## config.mk

```make
export PLATFORM = asap7
export DESIGN_NAME = sram_port_arbiter
export DESIGN_NICKNAME = d
export VERILOG_FILES = /design/src/rtl/sram_arb_pkg.sv /design/src/rtl/sram_arb_age_ctr.sv /design/src/rtl/sram_port_arbiter.sv
export SDC_FILE = /design/constraint.sdc
export NUM_CORES = 1
export LEC_CHECK = 0
export BUFFER_PORTS_ARGS = -buffer_cell BUFx2_ASAP7_75t_R
export CORE_ASPECT_RATIO = 1.25
export CORE_UTILIZATION = 50
export CORNER = WC
export DETAILED_ROUTE_END_ITERATION = 7
export PLACE_DENSITY = 0.89
export SETUP_SLACK_MARGIN = 5.0
export SLEW_MARGIN = 20
export SYNTH_ARGS = -nofsm -noshare
export SYNTH_HDL_FRONTEND = slang
export SYNTH_HIERARCHICAL = 1
export SYNTH_MINIMUM_KEEP_SIZE = 0
export SYNTH_SLANG_ARGS = --single-unit
```

## constraint.sdc

```tcl
# times in ps, capacitances in fF
create_clock -name clk -period 685 [get_ports clk]
set_clock_uncertainty 5 [all_clocks]
set_input_delay 68.5 -clock clk [delete_from_list [all_inputs] [get_ports clk]]
set_output_delay 68.5 -clock clk [all_outputs]
set_load 5 [all_outputs]
```

## src/rtl/sram_arb_pkg.sv

```systemverilog
// Shared types and constants for the single-SRAM read/write port arbiter.
// Holds the FSM state encoding, the mem_rw polarity and the grant encoding.
package sram_arb_pkg;

  typedef enum logic [1:0] {
    IDLE  = 2'd0,
    ISSUE = 2'd1,
    BUSY  = 2'd2,
    DONE  = 2'd3
  } arb_state_e;

  localparam logic RW_READ  = 1'b1;
  localparam logic RW_WRITE = 1'b0;

  typedef enum logic {
    GNT_R = 1'b0,
    GNT_W = 1'b1
  } grant_e;

endpackage

```

## src/rtl/sram_arb_age_ctr.sv

```systemverilog
// Write-starvation counter: counts IDLE cycles in which W waited unaccepted,
// saturating at WR_MAX_WAIT, and raises force_w once the limit is reached.
module sram_arb_age_ctr #(
  parameter int WR_MAX_WAIT = 8
) (
  input  logic clk,
  input  logic reset,
  input  logic inc,
  input  logic clr,
  output logic force_w
);

  localparam int CW = $clog2(WR_MAX_WAIT + 1);
  localparam logic [CW-1:0] CNT_MAX = CW'(WR_MAX_WAIT);

  logic [CW-1:0] wait_cnt;

  // Clearing on a W accept takes precedence over counting.
  always_ff @(posedge clk or posedge reset) begin
    if (reset) begin
      wait_cnt <= '0;
    end else if (clr) begin
      wait_cnt <= '0;
    end else if (inc && (wait_cnt != CNT_MAX)) begin
      wait_cnt <= wait_cnt + 1'b1;
    end
  end

  assign force_w = (wait_cnt == CNT_MAX);

endmodule

```

## src/rtl/sram_port_arbiter.sv

```systemverilog
// Shares one sram_ctrl between a capture-side write port and a VGA read port,
// one transaction in flight. Define ARB_STARVE_GUARD_EN to bound write starvation.
module sram_port_arbiter
  import sram_arb_pkg::*;
#(
  parameter int ADDR_W      = 16,
  parameter int DATA_W      = 16,
  parameter int TIMEOUT_CYC = 64,
  parameter int WR_MAX_WAIT = 8
) (
  input  logic              clk,
  input  logic              reset,
  input  logic              w_valid,
  input  logic [ADDR_W-1:0] w_addr,
  input  logic [DATA_W-1:0] w_data,
  output logic              w_ready,
  output logic              w_done,
  input  logic              r_valid,
  input  logic [ADDR_W-1:0] r_addr,
  output logic              r_ready,
  output logic [DATA_W-1:0] r_data,
  output logic              r_dvalid,
  output logic [ADDR_W-1:0] mem_addr,
  output logic [DATA_W-1:0] mem_wdata,
  output logic              mem_start_n,
  output logic              mem_rw,
  input  logic              mem_ready,
  input  logic [DATA_W-1:0] mem_rdata,
  output logic              busy,
  output logic              timeout_err
);

  localparam int TO_W = (TIMEOUT_CYC > 1) ? $clog2(TIMEOUT_CYC) : 1;
  localparam logic [TO_W-1:0] TO_LAST = TO_W'(TIMEOUT_CYC - 1);

  arb_state_e      state, next_state;
  grant_e          grant;
  logic [TO_W-1:0] to_cnt;
  logic            force_w;

`ifdef ARB_STARVE_GUARD_EN
  sram_arb_age_ctr #(
    .WR_MAX_WAIT(WR_MAX_WAIT)
  ) u_age_ctr (
    .clk    (clk),
    .reset  (reset),
    .inc    ((state == IDLE) && w_valid && !w_ready),
    .clr    (w_ready),
    .force_w(force_w)
  );
`else
  // Strict R-over-W priority; the write-wait limit has no effect in this build.
  assign force_w = 1'b0 && (WR_MAX_WAIT > 0);
`endif

  always_ff @(posedge clk or posedge reset) begin
    if (reset) begin
      state <= IDLE;
    end else begin
      state <= next_state;
    end
  end

  always_comb begin
    next_state  = state;
    grant       = GNT_R;
    r_ready     = 1'b0;
    w_ready     = 1'b0;
    r_dvalid    = 1'b0;
    w_done      = 1'b0;
    timeout_err = 1'b0;
    case (state)
      IDLE: begin
        if (force_w && w_valid) begin
          grant = GNT_W;
        end else if (r_valid) begin
          grant = GNT_R;
        end else if (w_valid) begin
          grant = GNT_W;
        end
        r_ready = !reset && r_valid && (grant == GNT_R);
        w_ready = !reset && w_valid && (grant == GNT_W);
        if (r_ready || w_ready) begin
          next_state = ISSUE;
        end
      end
      ISSUE: begin
        next_state = BUSY;
      end
      BUSY: begin
        if (mem_ready) begin
          next_state = DONE;
        end else if (to_cnt == TO_LAST) begin
          next_state  = IDLE;
          timeout_err = 1'b1;
        end
      end
      DONE: begin
        r_dvalid   = (mem_rw == RW_READ);
        w_done     = (mem_rw == RW_WRITE);
        next_state = IDLE;
      end
      default: begin
        next_state = IDLE;
      end
    endcase
  end

  // Request is latched at accept and held untouched until the next accept.
  always_ff @(posedge clk or posedge reset) begin
    if (reset) begin
      mem_addr  <= '0;
      mem_wdata <= '0;
      mem_rw    <= RW_READ;
    end else if (r_ready) begin
      mem_addr <= r_addr;
      mem_rw   <= RW_READ;
    end else if (w_ready) begin
      mem_addr  <= w_addr;
      mem_wdata <= w_data;
      mem_rw    <= RW_WRITE;
    end
  end

  always_ff @(posedge clk or posedge reset) begin
    if (reset) begin
      to_cnt <= '0;
    end else if (state == ISSUE) begin
      to_cnt <= '0;
    end else if (state == BUSY) begin
      to_cnt <= to_cnt + 1'b1;
    end
  end

  always_ff @(posedge clk or posedge reset) begin
    if (reset) begin
      r_data <= '0;
    end else if ((state == BUSY) && mem_ready && (mem_rw == RW_READ)) begin
      r_data <= mem_rdata;
    end
  end

  assign mem_start_n = (state != ISSUE);
  assign busy        = (state != IDLE);

endmodule

```

==> impl_summary.txt, run 1 <==
----------------------------------------------------
[Pwr]
  Reg power frac ... 0.364
  Cell-internal power ... 235 uW
  Switching share of power ... 0.425
  Net switching power ... between 150 and 200 uW
  Clock share of power ... 0.123
  Pwr/cell area ... ~7300 nW/um^2
  Gate power share ... 0.513
  Leak pwr ... between 0.5 and 0.6 uW
  Maximum ir drop on the vdd rail ... around 2.0 mV
  Overall power after layout ... 410 uW

[Hold path]
  Type of the tightest min-delay check ... in -> reg

[Place]
  Count of input and output buffers ... around 120
  Post-Place Setup Slack ... 228 ps
  Detailed Place HPWL ... 688 um
  Global placer's final weighted congestion ... ~0.54

[Setup path]
  Crit path kind ... reg -> out
  List of cells traversed by the critical path ... NAND2x2 > OR4x2 > INVx4 > BUFx2
  Kind of launch point of the worst setup path ... flip-flop
  Cell family with the largest share of critical-path delay ... simple AND/OR/NAND/NOR gates
  Crit-path slowest cell ... DFFASRHQNx1_ASAP7_75t_R
  Endpoint class of the critical path ... output pin
  Worst Path Required ... ~600 ps
  CP max FO ... 18
  Crit path buffers/inverters ... 2
  Crit path largest cell delay ... ~140 ps
  Data arrival time of the critical path ... slightly below 500 ps

[Global routing]
  Remaining Overflow, GRT ... 0
  Via count of the first global-routing pass ... approximately 3200
  GRT Resource Usage Total ... 0.0961
  Pin count of the biggest net entering global routing ... between 50 and 60
  Global-route wire length before repair ... 1.49 mm

[Timing]
  PnR worst setup slack ... about 120 ps
  Clock period minus worst slack ... 561 ps
  Number of endpoints failing setup at the final stage ... 0
  Final period utilization ... 0.819
  Highest clock rate ... 1780 MHz
  Number of max-slew violations in the final report ... 0
  Unrepaired setup endpoints after global routing ... false
  Remaining max-slew budget at the tightest pin ... 0.345
  Slew @ Worst Pin ... roughly 210 ps
  Number of hold violations in the final report ... 0
  Final TNS setup ... 0 ps

[Floorplan]
  Die Area ... between 100 and 150 um^2
  Horizontal extent of the die ... ~10 um
  Num rows ... 36
  Starting density of the core ... 0.521
  Placeable Area ... 77.7 um^2
  Number of placed I/O pins ... about 130
  Die outline height ... 12.1 um

[Synth]
  Post-synthesis sequential element count ... 57
  Portion of the post-synthesis area used by sequential elements ... 0.534
  Cell area after technology mapping ... 40.5 um^2
  Average instance area after synthesis ... approximately 0.14 um^2
  Post-synthesis cell count ... 285
  Number of distinct library cells after synthesis ... 26
  Proportion of netlist area held by the largest area contributor ... 0.534
  Total of warnings raised by yosys ... 32
  Cell taking the most area after synthesis ... DFFASRHQNx1_ASAP7_75t_R
  Leading post-synthesis cells by cell area ... DFFASRHQNx1_ASAP7_75t_R, OA21x2_ASAP7_75t_R, INVx1_ASAP7_75t_R

[Cells and area]
  Commonest cells after routing, fill and taps aside ... BUFx2_ASAP7_75t_R, INVx1_ASAP7_75t_R, DFFASRHQNx1_ASAP7_75t_R, TIEHIx1_ASAP7_75t_R, OA21x2_ASAP7_75t_R
  Area added between synthesis and finish ... 38.6%
  Commonest non-fill, non-tap cell in the layout ... BUFx2_ASAP7_75t_R
  Layout cell share with drive strength beyond 1 ... 0.459
  Net count reported at finish ... 552
  Final design utilization ... 0.722
  Number of fill cells in the layout ... 409
  Antenna Diode Count ... 0

[Route]
  Number of routed nets with antenna violations ... 0
  Routed wire length ... approximately 920 um
  Drt first-iter violations ... between 40 and 50
  Count of unresolved DRC violations after routing ... 0
  WL/cell ... roughly 1.6 um
  First-pass iteration count of the detailed router ... 3
  Post-detailed-route via-to-cell ratio ... 5.72
  Overall via count from detail_route ... ~3200

[Clocking]
  Buffers from clock root to sink, at most ... 2
  Sink Count ... 57
  Clock slew at reported path FFs ... 50 ps
  Insertion delay to the later sink of the worst-skew pair ... between 90 and 100 ps
  Resized Gates After CTS ... 0
  Number of clock buffers inserted by TritonCTS ... 9
  # H-tree levels ... 3
  Root buf cell ... BUFx2_ASAP7_75t_R
  CTS tree ... built

[Job]
  Maxcap violations ... 0

[Status]
  Run status ... finished, final reports clean

----------------------------------------------------
## metal layers
| metal | GRT usage | wire [um] |
|---|---|---|
| M2 | 0.188 | 298 |
| M3 | 0.189 | 440 |
| M4 | 0.0467 | 110 |
| M5 | 0.0510 | 69 |
| M6 | 0 | 0 |
| M7 | 0 | 0 |
## worst min-delay path: stages
cell	delay (ps)
BUFx2_ASAP7_75t_R	23
OR2x2_ASAP7_75t_R	33
OA21x2_ASAP7_75t_R	24
## cells in the mapped netlist
cell / count
AOI211x1_ASAP7_75t_R: 1
AND2x2_ASAP7_75t_R: 5
OA21x2_ASAP7_75t_R: 32
NAND2x1_ASAP7_75t_R: 17
BUFx3_ASAP7_75t_R: 2
AO21x1_ASAP7_75t_R: 25
BUFx6f_ASAP7_75t_R: 3
OR3x1_ASAP7_75t_R: 2
TIEHIx1_ASAP7_75t_R: 1
NOR2x2_ASAP7_75t_R: 1
BUFx2_ASAP7_75t_R: 8
OR2x2_ASAP7_75t_R: 17
OR5x1_ASAP7_75t_R: 1
OAI21x1_ASAP7_75t_R: 1
OR4x1_ASAP7_75t_R: 2
DFFASRHQNx1_ASAP7_75t_R: 57
OA211x2_ASAP7_75t_R: 4
NOR2x1_ASAP7_75t_R: 3
NAND2x2_ASAP7_75t_R: 1
INVx1_ASAP7_75t_R: 61
OR4x2_ASAP7_75t_R: 1
INVx4_ASAP7_75t_R: 1
AO22x1_ASAP7_75t_R: 16
INVx2_ASAP7_75t_R: 1
AND4x1_ASAP7_75t_R: 1
AND3x1_ASAP7_75t_R: 21
## stage by stage
step	instances	hold WS [ps]	instance area (um^2)
after CTS	557	14.2	55.6
after global routing	560	5.94	56.1
after detailed placement	525	97.7	53.0
final	560	18.3	56.1
after floorplan	341	78.3	42.9
after global placement	525	96.1	53.0
## area by class of cell
class | instances | area, um^2 | area share
inverter | 63 | 2.84 | 0.0507
tie | 57 | 2.49 | 0.0444
sequential | 57 | 21.6 | 0.385
multi-input combinational | 151 | 14.8 | 0.264
clock inverter | 4 | 0.306 | 0.00546
timing repair buffer | 144 | 10.8 | 0.193
clock buffer | 12 | 1.11 | 0.0198
tap | 72 | 2.10 | 0.0374
## power by group through the flow
| stage | registers, uW | clock network (uW) | logic (uW) |
|---|---|---|---|
| after detailed placement | 151 | 0 | 208 |
| after floorplan | 147 | 0 | 160 |
| after global placement | 150 | 0 | 205 |
| after CTS | 149 | 50.6 | 210 |
| final | 149 | 50.4 | 210 |
| after global routing | 151 | 53.8 | 219 |
## final timing paths
kind                                   from  depth (start not counted)             to  slack, ps
worst max-delay path               state[0]                          4        w_ready        124
worst min-delay path              w_data[3]                          3   mem_wdata[3]         18
worst max register to register     state[0]                          5     r_data[15]        222
worst min register to register  mem_addr[0]                          2    mem_addr[0]         96
max in group asynchronous             reset                          5  mem_wdata[13]        513
min in group asynchronous             reset                          3   mem_addr[15]         21
## state kept, by name, indices dropped and copies added (netlist names)
name	count
mem_addr	16
r_data	16
mem_wdata	16
state	2
to_cnt	6
mem_rw	1
## logic make-up (layout without fill, tap and decap cells)
| logic type | after synthesis | in the layout | synth area share |
|---|---|---|---|
| other cells | 1 | 57 | 0.00108 |
| flops | 57 | 57 | 0.534 |
| buf+inv | 76 | 223 | 0.0990 |
| simple gates | 72 | 72 | 0.161 |
| compound gates | 79 | 79 | 0.205 |
## timing repair
action | 4_1_cts | 5_1_grt
hold buffers | 16 | 1
setup buffers | 0 | 0
endpoints found under the hold margin | 16 | 18
Note: power is estimated with default switching activity, not from simulation.
==> inputs of run 2 (changes only) <==
==> constraint.sdc (replaced) <==
# times in ps, capacitances in fF
create_clock -name clk -period 580 [get_ports clk]
set_clock_uncertainty 5 [all_clocks]
set_input_delay 58 -clock clk [delete_from_list [all_inputs] [get_ports clk]]
set_output_delay 58 -clock clk [all_outputs]
set_load 5 [all_outputs]
==> impl_summary.txt, run 2 (synthesis gave the netlist of run 1 again) <==
----------------------------------------------------
[Status]
  Run status ... finished, final reports clean

[Timing]
  Remaining max-slew budget at the tightest pin ... 0.387
  Unrepaired setup endpoints after global routing ... false
  Highest clock rate ... between 1500 and 2000 MHz
  Slew @ Worst Pin ... about 200 ps
  Final TNS setup ... 0 ps
  Number of max-slew violations in the final report ... 0
  Number of hold violations in the final report ... 0
  Number of endpoints failing setup at the final stage ... 0
  PnR worst setup slack ... 28.1 ps
  Final period utilization ... 0.952
  Clock period minus worst slack ... 552 ps

[Global routing]
  Remaining Overflow, GRT ... 0
  Via count of the first global-routing pass ... 3191
  GRT Resource Usage Total ... 0.0931
  Pin count of the biggest net entering global routing ... 33
  Global-route wire length before repair ... 1.45 mm

[Floorplan]
  Die Area ... approximately 120 um^2
  Die outline height ... 12.1 um
  Horizontal extent of the die ... between 10 and 15 um
  Num rows ... 36
  Placeable Area ... approximately 78 um^2
  Number of placed I/O pins ... roughly 130
  Starting density of the core ... 0.521

[Place]
  Post-Place Setup Slack ... about 130 ps
  Total placed cells including tap cells ... 526
  Global placer's final weighted congestion ... approximately 0.54
  Detailed Place HPWL ... roughly 700 um
  Count of input and output buffers ... 124

[Clocking]
  CTS tree ... built
  # H-tree levels ... 3
  Resized Gates After CTS ... 0
  Number of clock buffers inserted by TritonCTS ... 9
  Root buf cell ... BUFx2_ASAP7_75t_R
  Clock slew at reported path FFs ... between 40 and 50 ps
  Buffers from clock root to sink, at most ... 2
  Insertion delay to the later sink of the worst-skew pair ... approximately 94 ps
  Sink Count ... 57

[Route]
  WL/cell ... roughly 1.6 um
  Routed length on M2 ... 294 um
  Amount of wire on M3 after detailed routing ... slightly below 500 um
  First-pass iteration count of the detailed router ... 3
  Amount of wire on M4 after detailed routing ... roughly 130 um
  Overall via count from detail_route ... around 3500
  Post-detailed-route via-to-cell ratio ... between 5 and 6
  Uppermost layer routed ... M5
  Number of routed nets with antenna violations ... 0
  Drt first-iter violations ... 57
  Count of unresolved DRC violations after routing ... 0
  Routed wire length ... just under 1 mm

[Pwr]
  Clock share of power ... 0.129
  Cell-internal power ... around 280 uW
  Maximum ir drop on the vdd rail ... 2.38 mV
  Gate power share ... 0.515
  Switching share of power ... 0.427
  Overall power after layout ... slightly below 500 uW
  Leak pwr ... 0.547 uW
  Pwr/cell area ... between 8000 and 9000 nW/um^2
  Reg power frac ... 0.356
  Net switching power ... approximately 210 uW

[Setup path]
  Crit path kind ... reg -> out
  Endpoint class of the critical path ... output pin
  CP max FO ... 18
  Kind of launch point of the worst setup path ... flip-flop
  Worst Path Required ... about 520 ps
  Data arrival time of the critical path ... between 400 and 500 ps

[Cells and area]
  Commonest non-fill, non-tap cell in the layout ... BUFx2_ASAP7_75t_R
  Final design utilization ... 0.750
  Antenna Diode Count ... 0
  Net count reported at finish ... 585
  Commonest cells after routing, fill and taps aside ... BUFx2_ASAP7_75t_R, INVx1_ASAP7_75t_R, DFFASRHQNx1_ASAP7_75t_R, TIEHIx1_ASAP7_75t_R, OA21x2_ASAP7_75t_R
  Layout cell share with drive strength beyond 1 ... 0.493
  Area added between synthesis and finish ... 44.0%
  Final std cells w/o fill ... 593
  Largest regs ... mem_addr (16), mem_wdata (16), r_data (16)

[Job]
  Maxcap violations ... 0

[Hold path]
  Type of the tightest min-delay check ... in -> reg

----------------------------------------------------
## run 2: changes by cell type in the layout (fill, tap and decap cells not counted)
cell,delta
BUFx3_ASAP7_75t_R,+1
BUFx8_ASAP7_75t_R,-1
INVx3_ASAP7_75t_R,-2
INVx5_ASAP7_75t_R,+1
BUFx12f_ASAP7_75t_R,-1
BUFx2_ASAP7_75t_R,+33
INVx4_ASAP7_75t_R,+2
## run 2: final cells by class
class | count | area [um^2]
clock buffer | 11 | 1.06
sequential | 57 | 21.6
multi-input combinational | 151 | 14.8
clock inverter | 5 | 0.437
tie | 57 | 2.49
inverter | 63 | 2.84
fill | 355 | 19.4
tap | 72 | 2.10
timing repair buffer | 177 | 12.9
## run 2: through the flow
stage                     hold WS [ps]  instance area (um^2)
after floorplan                   67.8                  42.9
after global placement            93.3                  53.1
after detailed placement          93.8                  53.1
after CTS                        0.576                  55.8
after global routing            0.0463                  58.3
final                             8.14                  58.3
## run 2: final timing paths
kind / startpoint / endpoint / slack, ps / cells after the start
setup / recovery: state[1] / w_ready / 28 / 4
hold / removal: r_addr[9] / mem_addr[9] / 8 / 3
setup reg to reg: state[0] / r_data[5] / 140 / 6
hold reg to reg: r_data[2] / r_data[2] / 96 / 2
max in group asynchronous: reset / mem_rw / 314 / 4
min in group asynchronous: reset / state[1] / 15 / 3
## run 2: routing by layer
metal  up-vias  GRT usage
M4          75     0.0552
M2        1831      0.178
M3         286      0.178
M5           0     0.0510
M7           -          0
M1        1320          -
M6           0          0
## run 2: worst max-delay path: stages, from the launching register on
cell and delay (ps):
DFFASRHQNx1_ASAP7_75t_R 135, NAND2x2_ASAP7_75t_R 32, OR4x2_ASAP7_75t_R 115, INVx4_ASAP7_75t_R 50
BUFx2_ASAP7_75t_R 57
## run 2: what timing repair did
| item | in CTS | in global routing |
|---|---|---|
| hold buffers | 17 | 32 |
| setup buffers | 0 | 2 |
| setup endpoints to repair | 0 | 1 |
| endpoints found under the hold margin | 44 | 32 |
## run 2: power by group through the flow
| stage | Sequential, uW | Clock (uW) | Combinational (uW) |
|---|---|---|---|
| after detailed placement | 178 | 0 | 246 |
| after global routing | 177 | 66.8 | 264 |
| final | 175 | 63.5 | 254 |
| after global placement | 177 | 0 | 243 |
| after CTS | 175 | 63.4 | 248 |
| after floorplan | 173 | 0 | 189 |
